`config.mk`:
```
export PLATFORM = ihp-sg13g2
export DESIGN_NAME = cache_fill_ctrl
export DESIGN_NICKNAME = d
export VERILOG_FILES = /design/src/rtl/cache_fill_ctrl.sv
export SDC_FILE = /design/constraint.sdc
export NUM_CORES = 1
export LEC_CHECK = 0
export BUFFER_PORTS_ARGS = -buffer_cell sg13g2_buf_2
export CAP_MARGIN = 20
export CORE_MARGIN = 18
export CORE_UTILIZATION = 35
export CTS_BUF_LIST = sg13g2_buf_8
export CTS_CLUSTER_DIAMETER = 150
export DETAILED_ROUTE_END_ITERATION = 8
export PLACE_DENSITY_LB_ADDON = 0.2
export SLEW_MARGIN = 40
export SYNTH_ARGS = -nofsm -noshare
export SYNTH_HDL_FRONTEND = slang
export SYNTH_SLANG_ARGS = --single-unit
```
`constraint.sdc`:
```
create_clock -name clk -period 1.2 [get_ports clk]
set_input_delay 0.36 -clock clk [delete_from_list [all_inputs] [get_ports clk]]
set_output_delay 0.36 -clock clk [all_outputs]
set_load 0.02 [all_outputs]
```
`src/rtl/cache_fill_ctrl.sv`:
```
// Cache line fill controller.
// On a miss, fetches an 8-word line from memory starting at the critical
// word and wrapping around the line, writing each returned word into the
// line buffer as it arrives. The critical word is flagged so the core can
// restart early, and completion is signalled with a single-cycle pulse.
module cache_fill_ctrl #(
    parameter int ADDR_W = 16,
    parameter int DATA_W = 16
) (
    input  logic              clk,
    input  logic              rst_n,
    input  logic              miss_req,
    input  logic [ADDR_W-1:0] miss_addr,
    output logic              busy,
    output logic              mem_rd_req,
    output logic [ADDR_W-1:0] mem_addr,
    input  logic              mem_rd_valid,
    input  logic [DATA_W-1:0] mem_rd_data,
    output logic [2:0]        word_addr,
    output logic              word_wr_en,
    output logic [DATA_W-1:0] word_data,
    output logic              crit_valid,
    output logic              fill_done
);

    typedef enum logic [1:0] {
        IDLE = 2'd0,
        REQ  = 2'd1,
        DONE = 2'd2
    } state_t;

    state_t              state_reg;
    logic [ADDR_W-4:0]   base_reg;   // line base address, word index stripped
    logic [2:0]          ptr_reg;    // next word index to request
    logic [2:0]          count_reg;  // words already accepted in this fill

    // Next word index in wrap order; 3-bit arithmetic wraps 7 -> 0 naturally.
    logic [2:0] ptr_inc;
    assign ptr_inc = ptr_reg + 3'd1;

    // Fill sequencer: all outputs are registered here so the line buffer and
    // memory interface see glitch-free, edge-aligned signals.
    always_ff @(posedge clk or negedge rst_n) begin
        if (!rst_n) begin
            state_reg  <= IDLE;
            base_reg   <= '0;
            ptr_reg    <= '0;
            count_reg  <= '0;
            busy       <= 1'b0;
            mem_rd_req <= 1'b0;
            mem_addr   <= '0;
            word_addr  <= '0;
            word_wr_en <= 1'b0;
            word_data  <= '0;
            crit_valid <= 1'b0;
            fill_done  <= 1'b0;
        end else begin
            // Strobes are single-cycle unless re-asserted below.
            word_wr_en <= 1'b0;
            crit_valid <= 1'b0;
            fill_done  <= 1'b0;

            case (state_reg)
                IDLE: begin
                    if (miss_req) begin
                        base_reg   <= miss_addr[ADDR_W-1:3];
                        ptr_reg    <= miss_addr[2:0];
                        count_reg  <= '0;
                        mem_addr   <= miss_addr;
                        mem_rd_req <= 1'b1;
                        busy       <= 1'b1;
                        state_reg  <= REQ;
                    end
                end

                REQ: begin
                    // mem_rd_req is always high in this state, so a valid
                    // here is a genuine acceptance of the outstanding read.
                    if (mem_rd_valid) begin
                        word_wr_en <= 1'b1;
                        word_addr  <= ptr_reg;
                        word_data  <= mem_rd_data;
                        crit_valid <= (count_reg == 3'd0);
                        ptr_reg    <= ptr_inc;
                        count_reg  <= count_reg + 3'd1;
                        mem_addr   <= {base_reg, ptr_inc};
                        if (count_reg == 3'd7) begin
                            // Last word: drop the request and flag completion
                            // in the same cycle as the final write.
                            mem_rd_req <= 1'b0;
                            fill_done  <= 1'b1;
                            state_reg  <= DONE;
                        end
                    end
                end

                DONE: begin
                    busy      <= 1'b0;
                    state_reg <= IDLE;
                end

                default: begin
                    busy       <= 1'b0;
                    mem_rd_req <= 1'b0;
                    state_reg  <= IDLE;
                end
            endcase
        end
    end

endmodule

```
======== Yosys cells after proc, flatten, opt, wreduce, memory -nomap -nowiden ========
Cells that the tools add are included.
word-level totals
  register bits ........................... 61
  input bits .............................. 36
  output and inout port bits .............. 40
  word-level logic and storage cells ...... 56
operators by class
  $add $sub $neg .......................... 2
  equal/unequal tests ..................... 6
  multiplexer cells ....................... 25
  bitwise logic cells ..................... 2
  reductions and logical operators ........ 9
operators with widths
  cell                                                  count
  two-way mux 16 bit                                    2
  case mux 16 bit (2 select lines)                      1
  two-way mux 3 bit                                     4
  case mux 3 bit (2 select lines)                       2
  two-way mux 1 bit                                     10
  adder 3 x 1 -> 3 bit (second input constant)          2
  two-way mux 2 bit                                     3
  inequality test 2 bit (second input constant)         3
  AND reduction 2 bit                                   3
  AND reduction 3 bit                                   2
  case mux 2 bit (2 select lines)                       1
  AND reduction 4 bit                                   1
  equality test 3 bit (second input constant)           1
  zero test 3 bit                                       1
  case mux 1 bit (3 select lines)                       1
  equality test 2 x 1 -> 1 bit (second input constant)  1
  equality test 2 bit (second input constant)           1
  zero test 2 bit                                       1
  inverter 1 bit                                        2
  case mux 1 bit (2 select lines)                       1
  nonzero test 2 bit                                    1

======== Depth between registers and ports, before layout ========
Gate-level depths: netlist (run 1).
  depth in word-level cells ............... 4
  mapped depth ............................ 5
  mapped depth without buffers ............ 3

======== Worst setup path before layout (run 1) ========
No wires, ideal clock.
  path type ............................... input port to flip-flop
  from .................................... input port miss_req
  to ...................................... register mem_addr[13]
  setup time .............................. 0.122 ns
  arrival ................................. 0.847 ns
  data required time ...................... 1.078 ns
  setup slack ............................. 0.231 ns
  stages .................................. 5
  buffers on the path ..................... 2
  cells stage by stage .................... nand2b_1 a21o_1 buf_4 buf_8 mux2_1
on the way
  word-level cells in the longest chain between the ends .. 2
RTL lines
  item                                    RTL line  text
  start: declaration                      12        input logic miss_req,
  inequality test 2 bit (no source line)  -
  AND reduction 3 bit (no source line)    -
  end signal: assignment                  69        mem_addr <= miss_addr;
  end signal: assignment                  86        mem_addr <= {base_reg, ptr_inc};
  end: declaration                        16        output logic [ADDR_W-1:0] mem_addr,
Every way passes these cells.
A chain may end at the register's enable or synchronous reset.

======== Worst setup path after layout (run 1) ========
  from .................................... register state_reg[0]
  to ...................................... register mem_addr[2]
on the way
  word-level cells in the longest chain between the ends .. 3
  elaborated cells on any way between the ends .. 7
  those cells by class .................... eq/ne (3); mux (1); reduce/logical (3)
RTL lines
  item                                                                                 RTL line  text
  start: declaration                                                                   32        state_t state_reg;
  start signal: assignment                                                             45        state_reg <= IDLE;
  start signal: assignment                                                             72        state_reg <= REQ;
  start signal: assignment                                                             92        state_reg <= DONE;
  equality test 2 x 1 -> 1 bit / zero test 2 bit (equally long branches)               63        case (state_reg)
  inequality test 2 bit (no source line) / nonzero test 2 bit (equally long branches)  -
  AND reduction 3 bit (no source line)                                                 -
Several ways; a longest one is shown, not always the timed one.

==> run metrics, run 1 <==
Crit Path Category=flip-flop to flip-flop; diode count=0; Hold Path Class=flip-flop to flip-flop; Wirelength per Cell=29.0 um; Iter 0 DRT Violations=43; Mapped Cells=179; share of cells above drive strength 1=38.6%; # DRC=0; synth-to-layout area growth=26.0%; Post-CTS Hold Buffers=0; Power Density=1340 nW/um2; Longest Clk Path Bufs=2; wire length of the first global-routing pass=13,100 um; postcts setup bufs=0; Sw Share=23.1%; Netlist cell types=27; Pint=5.97 mW; Clock Pin Slew Worst Setup and Hold Paths=0.03 ns; die width=151 um; Fin. Hold Viols=0; CTS tree=built; worst slew pin tran=0.231 ns; unrepaired setup endpoints after global routing=false; Worst EP arrival=1.16 ns; FILL cells=774; Synth Area per Inst=25.7 um2; I/O Buffers=75; Rel. slew slack=90.8%; Pleak=486 nW; vias in the first global route=1,951; CTS root buffer=buf_8; Vias/cell=5.79; Initial DRT Pass Iterations=4; RePlAce Congestion=0.529; initial antenna violation count=0; nets@finish=322; Crit Path Max Fanout=8; setup violators final=0; antenna-violating nets left=0; ys flop type=dfrbpq_1; # IOs=76; core area=13,000 um2; GR Overflow Total=0; Placed Cells=267; failing checks=fanout limit; gr usage total=5.35%; max-cap violation count=0; sequential share of the synthesized area=61.8%; final setup TNS=0 ns; Comb pwr share=26.7%; critical path endpoint category=flip-flop; Starting Density=35.5%; Num CTS Buffers=17; Startpoint Class=flip-flop; post-synthesis register bit count=58; NetSw=1.79 mW; DRT Wirelength=8420 um; Warnings, synthesis=1; Die ar.=22,700 um2; Pins Over Slew Limit=0; TAP cells=0; max-fanout violation count=1; via count=1,680; clock sink count=58; Synth Cell Area=4600 um2; FP Rows=30; pin count of the biggest net entering global routing=17; Clk pwr share=20.6%; post-route minimum period=1.06 ns; CTS H-tree depth=4; Post-Layout Cell Count=290; Setup Skew=0.00200 ns; clock latency on the worst-skew pair=0.22 ns; status=finished with violations; die height=151 um; post-CTS sizing=0; syn_nets=215; Design Power=7.76 mW; VDD IR max=0.0123 V; Worst EP required=1.30 ns; maximum clock rate=940 MHz; HPWL after DPL=6530 um; crit share post-route=88.6%; sequential power share=52.8%
[cell families (layout without fill, tap and decap cells)]
kind of cell | after synthesis | after routing | synth area share [%]
buffers and inverters | 16 | 127 | 4.50
AO/OA/AOI/OAI | 17 | 17 | 4.18
multiplexers | 58 | 58 | 23.1
flip-flops | 58 | 58 | 61.8
AND/OR/NAND/NOR | 30 | 30 | 6.51
[placed cells by master, fill, tap and decap left out, drive strengths merged]
master  netlist  layout
a221oi        4       4
nor3          3       3
nand2b        6       6
nand3b        1       1
nand3         1       1
or2           2       2
nand4         2       2
and2          3       3
and4          1       1
or3           1       1
nor2          1       1
a22oi         1       1
nor4          2       2
dfrbpq       58      58
nand2         3       3
nor2b         4       4
o21ai         6       6
inv           7      13
buf           9     114
mux2         58      58
a21o          4       4
a21oi         2       2
[routing by layer]
layer	GRT usage [%]	vias to the layer above	part of all wire, %	wire [um]
Metal1	-	903	-	-
Metal2	13.0	770	55	4600
Metal3	8.82	7	45	3800
Metal4	0	0	0.31	26
Metal5	0	-	0	0
[path summary, 6_finish.rpt]
path | startpoint | slack (ns) | endpoint | cells past startpoint
hold / removal | count_reg[2] | 0.30 | crit_valid | 1
min in group asynchronous | rst_n | 0.40 | crit_valid | 1
setup / recovery | state_reg[0] | 0.14 | mem_addr[2] | 4
max in group asynchronous | rst_n | 0.44 | word_data[8] | 3
setup reg to reg | state_reg[0] | 0.14 | mem_addr[2] | 4
hold reg to reg | count_reg[2] | 0.30 | crit_valid | 1
[power by group through the flow]
stage / logic (mW) / registers, mW / clock network (mW)
after floorplan: 1.13 / 4.36 / 0
after global placement: 2.09 / 4.12 / 0
after detailed placement: 2.11 / 4.13 / 0
after CTS: 2.11 / 4.12 / 1.64
after global routing: 2.25 / 4.20 / 1.72
final: 2.07 / 4.10 / 1.60
[cell type report]
cell class	instances	area (um2)	share of cell area [%]
multi-input combinational	105	1550	26.8
clock buffer	17	401	6.92
clock inverter	6	32.7	0.563
inverter	7	38.1	0.657
sequential	58	2840	49.0
timing repair buffer	97	931	16.1
[worst max-delay path: stages, from the launching register on]
cell	delay [ns]
dfrbpq_1	0.27
buf_2	0.17
nor2b_1	0.25
and4_1	0.21
nor4_1	0.04
[synth_stat cells, types with 3 or more instances]
cell | n | area (um2)
nand2b_1 | 4 | 36.3
mux2_1 | 53 | 962
inv_1 | 7 | 38.1
and2_1 | 3 | 27.2
nor2b_1 | 4 | 36.3
nor3_1 | 3 | 27.2
o21ai_1 | 6 | 54.4
dfrbpq_1 | 58 | 2840
mux2_2 | 5 | 99.8
a21o_1 | 4 | 50.8
a221oi_1 | 4 | 58.1
buf_4 | 4 | 58.1
nand2_1 | 3 | 21.8
[per-stage QoR]
step / util (%) / area [um2] / hold slack, ns / setup slack [ns]
finish: 44.7 / 5800 / 0.301 / 0.136
global route: 44.7 / 5800 / 0.314 / 0.0692
CTS: 44.7 / 5800 / 0.307 / 0.150
detailed placement: 41.4 / 5360 / 0.298 / 0.0245
global placement: 41.4 / 5360 / 0.297 / 0.0573
floorplan: - / 4600 / 0.265 / 0.231
(Power assumes the default switching activity.)
==> run 2, diff against run 1 <==
--- a/config.mk
+++ b/config.mk
@@ -5,6 +5,7 @@
 export SDC_FILE = /design/constraint.sdc
 export NUM_CORES = 1
 export LEC_CHECK = 0
+export ABC_AREA = 1
 export BUFFER_PORTS_ARGS = -buffer_cell sg13g2_buf_2
 export CAP_MARGIN = 20
 export CORE_MARGIN = 18
==> run 2 against run 1 <==
- the flow still finishes with violations (fanout limit)
- first-iteration DRC count up 67%
- count of clock-buffer cells in the layout unchanged
- highest routed layer unchanged
- critical path type is now flip-flop to output port
- combinational power is 4% lower
- sequential share of layout area is 0.68 points higher
- largest power group unchanged
- clock power is essentially flat
- flip-flop and latch count unchanged
==> run metrics, run 2 <==
Clk pwr share=20.8%; multi-input logic area=1370 um2; WHS Path Cells=2; wire length of the first global-routing pass=12,600 um; FILL cells=750; Warnings, synthesis=1; Yosys top cell by area=dfrbpq_1; GR Overflow Total=0; Clock Pin Slew Worst Setup and Hold Paths=0.03 ns; max-fanout violation count=1; Rel. slew slack=89.6%; Initial DRT Pass Iterations=4; r2r setup slk=0.24 ns; clock sink count=58; Synth Cell Area=4500 um2; Worst EP arrival=0.62 ns; CTS H-tree depth=4; TAP cells=0; Hold Path End=base_reg[6]; unrepaired setup endpoints after global routing=false; Fin. Hold Viols=0; max-cap violation count=0; fin area=5720 um2; Crit Reg-Reg Startpoint=state_reg[1]; Setup Skew=0.00226 ns; post-synth top area share=63.1%; Pins Over Slew Limit=0; Slowest-stage cell, CP=dfrbpq_1; Starting Density=36.4%; post-synthesis register bit count=58; # IOs=76; status=finished with violations; Placed Area=5280 um2; post-CTS sizing=0; # DRC=0; critical path endpoint category=output port; Crit path buffers/inverters=1; Hold Path Class=flip-flop to flip-flop; clock latency on the worst-skew pair=0.22 ns; antenna-violating nets left=0; Iter 0 DRT Violations=72; Num CTS Buffers=17; Crit Path Category=flip-flop to output port; NetSw=1.97 mW; final setup TNS=0 ns; Comb pwr share=26.0%; Netlist cell types=19; CTS root buffer=buf_8; worst reg2reg path endpoint=word_data[3]; FP Rows=29; core area=12,400 um2; Synth Area per Inst=19.0 um2; Vias/cell=5.42; Pleak=448 nW; max incr delay on CP=0.26 ns; Area contributors post-synth=dfrbpq_1, nand2_1, mux2_1, o21ai_1, a21oi_1; Sw Share=25.7%; diode count=0; pin count of the biggest net entering global routing=17; Worst EP required=0.84 ns; die width=149 um; HPWL after DPL=6260 um; via count=1,915; Pint=5.69 mW; Wirelength per Cell=23.0 um; sequential share of the synthesized area=63.1%; I/O Buffers=75; failing checks=fanout limit; min-delay src=base_reg[6]; setup violators final=0; crit share post-route=81.3%; Post-CTS Hold Buffers=0; Die ar.=22,300 um2; commonest non-fill, non-tap cells in the layout=buf_2, dfrbpq_1, nand2_1; DRT Wirelength=8130 um; Crit Path Max Fanout=7; register area=2840 um2; gr usage total=5.20%; Power Density=1340 nW/um2; CTS tree=built; maximum clock rate=1020 MHz; share of cells above drive strength 1=29.7%; most common cell in the synthesized netlist=dfrbpq_1; Mapped Cells=237; postcts setup bufs=0; commonest non-fill, non-tap cell in the layout=buf_2; R2R cell count=5; Longest Clk Path Bufs=2; RePlAce Congestion=0.494; sequential power share=53.2%; ys flop type=dfrbpq_1; vias in the first global route=2,072; initial antenna violation count=0; worst-path cell chain=buf_2; Top Family by Delay on Critical Path=flip-flops; VDD IR max=0.0145 V; synth-to-layout area growth=27.0%; Startpoint Class=flip-flop; worst slew pin tran=0.261 ns; most frequent cells after synthesis=dfrbpq_1, nand2_1, o21ai_1; post-route minimum period=0.976 ns; syn_nets=273; nets@finish=385; die height=149 um
run 2: stage by stage:
step,power (mW),cells,hold slack (ns),worst slack [ns],utilization (%)
floorplan,5.35,237,0.265,0.255,-
global placement,6.10,330,0.278,0.0878,42.7
detailed placement,6.12,330,0.282,0.0352,42.7
CTS,7.75,353,0.291,0.200,46.2
global route,8.09,353,0.298,0.171,46.2
finish,7.66,353,0.287,0.224,46.2
run 2: cell type report:
type                            count  area share, %
Sequential cell                    58           49.7
Clock buffer                       17           7.01
Timing Repair Buffer              105           16.7
Multi-Input combinational cell    146           24.0
Clock inverter                      6          0.571
Inverter                           21           2.03
run 2: power groups by stage:
stage | logic [mW] | clock network (mW) | registers (mW)
after detailed placement | 2.02 | 0 | 4.10
after floorplan | 0.984 | 0 | 4.37
final | 1.99 | 1.59 | 4.08
after CTS | 2.03 | 1.63 | 4.09
after global routing | 2.21 | 1.72 | 4.15
after global placement | 2.00 | 0 | 4.10
run 2: cell families after synthesis:
group | synth area share [%]
DFF | 63.1
AOI/OAI and AO/OA | 9.55
and+or+nand+nor | 13.4
muxes | 7.26
buffers and inverters | 6.37
xor gates and xnor gates | 0.322
run 2: how the worst max path moves through the flow:
stage,depth (start not counted),end,from
5_1_grt,6,mem_addr[12],state_reg[0]
3_5_place_dp,5,word_data[3],mem_rd_valid
4_1_cts,1,mem_addr[0],mem_addr[0]
3_3_place_gp,5,word_data[14],mem_rd_valid
6_report,1,mem_addr[0],mem_addr[0]
2_1_floorplan,5,mem_addr[13],mem_rd_valid
run 2: layer usage:
metal	vias to the layer above	GRT usage, %	routed length (um)	share of wire [%]
Metal5	-	0	0	0
Metal4	0	0	2	0.025
Metal3	2	9.85	4230	52
Metal2	867	11.0	3890	48
Metal1	1046	-	-	-
run 2: worst min-delay path, delay by kind of cell, from the launching register on:
kind / cells / cell delay (ns)
AO/OA/AOI/OAI: 1 / 0.04
AND/OR/NAND/NOR: 1 / 0.04
flip-flops: 1 / 0.17
==> run 3, diff against run 2 <==
==> constraint.sdc (replaced) <==
create_clock -name clk -period 1 [get_ports clk]
set_input_delay 0.3 -clock clk [delete_from_list [all_inputs] [get_ports clk]]
set_output_delay 0.3 -clock clk [all_outputs]
set_load 0.02 [all_outputs]
==> run 3 against run 2 <==
- largest cell class unchanged
- critical endpoint unchanged
- the run still ends with fanout limit unresolved
- setup slack worse by 0.14 ns
- largest power group unchanged
- power up 22%
- flip-flop and latch count unchanged
- sequential power up 20%
- cell count up 0.28%
- clock power up 21%
- non-clock buffer count up 1
- global-route usage up 0.14 points
- clock skew down 0.0012 ns
- wire length up 0.89%
- first-iteration DRC count up 8.3%
==> run metrics, run 3 (same netlist as run 2, synthesis figures left out) <==
core area=12,400 um2; crit share post-route=91.3%; # IOs=76; CTS tree=built; Power Density=1590 nW/um2; Die ar.=22,300 um2; setup violators final=0; Placement Setup Slack=-0.00812 ns; share of cells above drive strength 1=32.5%; max incr delay on CP=0.25 ns; CTS root buffer=buf_8; R2R cell count=6; Worst EP required=0.70 ns; Metal2 wire length=4050 um; Crit path buffers/inverters=1; Num CTS Buffers=17; initial antenna violation count=0; I/O Buffers=75; CTS H-tree depth=4; worst reg2reg path endpoint=mem_addr[15]; Placed Area=5410 um2; WHS Path Cells=3; GR Overflow Total=0; critical path endpoint category=output port; postcts setup bufs=0; final setup margin=0.0872 ns; Crit Path Max Fanout=7; Longest Clk Path Bufs=2; final setup TNS=0 ns; Pleak=444 nW; fin area=5850 um2; Metal4 routed WL=0 um; TAP cells=0; max-cap violation count=0; Placed Cells=331; FP Rows=29; die width=149 um; max-fanout violation count=1; pin count of the biggest net entering global routing=17; worst slew pin tran=0.279 ns; clock sink count=58; worst-path cell chain=buf_2; Rel. slew slack=88.9%; Crit Reg-Reg Startpoint=state_reg[0]; VDD IR max=0.0315 V; commonest non-fill, non-tap cells in the layout=buf_2, dfrbpq_1, nand2_1; gr usage total=5.34%; nets@finish=386; vias in the first global route=2,077; r2r setup slk=0.12 ns; DRT Wirelength=8200 um; failing checks=fanout limit; Vias/cell=5.28; # DRC=0; Iter 0 DRT Violations=78; Initial DRT Pass Iterations=3; Pins Over Slew Limit=0; Worst EP arrival=0.61 ns; final core occ=47.3%; synth-to-layout area growth=29.9%; via count=1,869; Setup Skew=0.00111 ns; Top Family by Delay on Critical Path=flip-flops; Clock Pin Slew Worst Setup and Hold Paths=0.03 ns; Hold Path Class=input port to flip-flop; Crit Path Category=flip-flop to output port; status=finished with violations; crit path to=mem_addr[0]; post-route minimum period=0.913 ns; Final Hold Slack=0.269 ns; Starting Density=36.4%; Slowest-stage cell, CP=dfrbpq_1; unrepaired setup endpoints after global routing=false; HPWL after DPL=6300 um; crit path from=mem_addr[0]; die height=149 um; clock latency on the worst-skew pair=0.22 ns; wire length of the first global-routing pass=12,800 um; Metal3 WL=4150 um; Fin. Hold Viols=0; maximum clock rate=1100 MHz; Post-Layout Cell Count=354; Wirelength per Cell=23.2 um; commonest non-fill, non-tap cell in the layout=buf_2; diode count=0; RePlAce Congestion=0.491; CP Depth=1; Startpoint Class=flip-flop; antenna-violating nets left=0; Design Power=9.31 mW
-- run 3: cell types whose count changed in the layout (fill, tap and decap cells not counted) --
cell / delta
inv_2: +1
buf_1: -7
nand2_1: -1
buf_4: +6
buf_8: +5
inv_1: -1
buf_2: -3
nand2_2: +1
-- run 3: report_power, final --
part / switching (mW) / total, mW / internal (mW)
Combinational: 1.35 / 2.51 / 1.16
Clock: 0.665 / 1.92 / 1.25
Sequential: 0.363 / 4.89 / 4.52
-- run 3: timing repair --
action	in CTS	in global routing
hold buffers	0	0
endpoints found under the setup margin	0	13
gates resized for setup	0	2
-- run 3: tightest hold or removal path, stage by stage --
cell and delay, ns:
buf_2 0.06, inv_1 0.04, o21ai_1 0.06
-- run 3: layer usage --
metal   global-route usage (%)  vias up  share of wire [%]
Metal3                    9.75        0                 51
Metal2                    11.8      821                 49
Metal4                       0        0                  0
Metal5                       0        -                  0
Metal1                       -     1048                  -
-- run 3: final cells by class --
class / count / area [um2]
multi-input cells: 146 / 1380
repair buffers: 106 / 1080
flip-flops and latches: 58 / 2840
fillers: 745 / 6520
inverters: 21 / 118
clock buffers: 17 / 401
clock inverters: 6 / 32.7
-- run 3: worst min path at each step --
stage	slack [ns]	startpoint	end
6_report	0.27	miss_addr[3]	base_reg[0]
3_3_place_gp	0.28	base_reg[0]	base_reg[0]
2_1_floorplan	0.26	count_reg[1]	crit_valid
4_1_cts	0.26	mem_rd_data[2]	word_data[2]
3_5_place_dp	0.28	count_reg[1]	crit_valid
5_1_grt	0.25	mem_rd_data[8]	word_data[8]
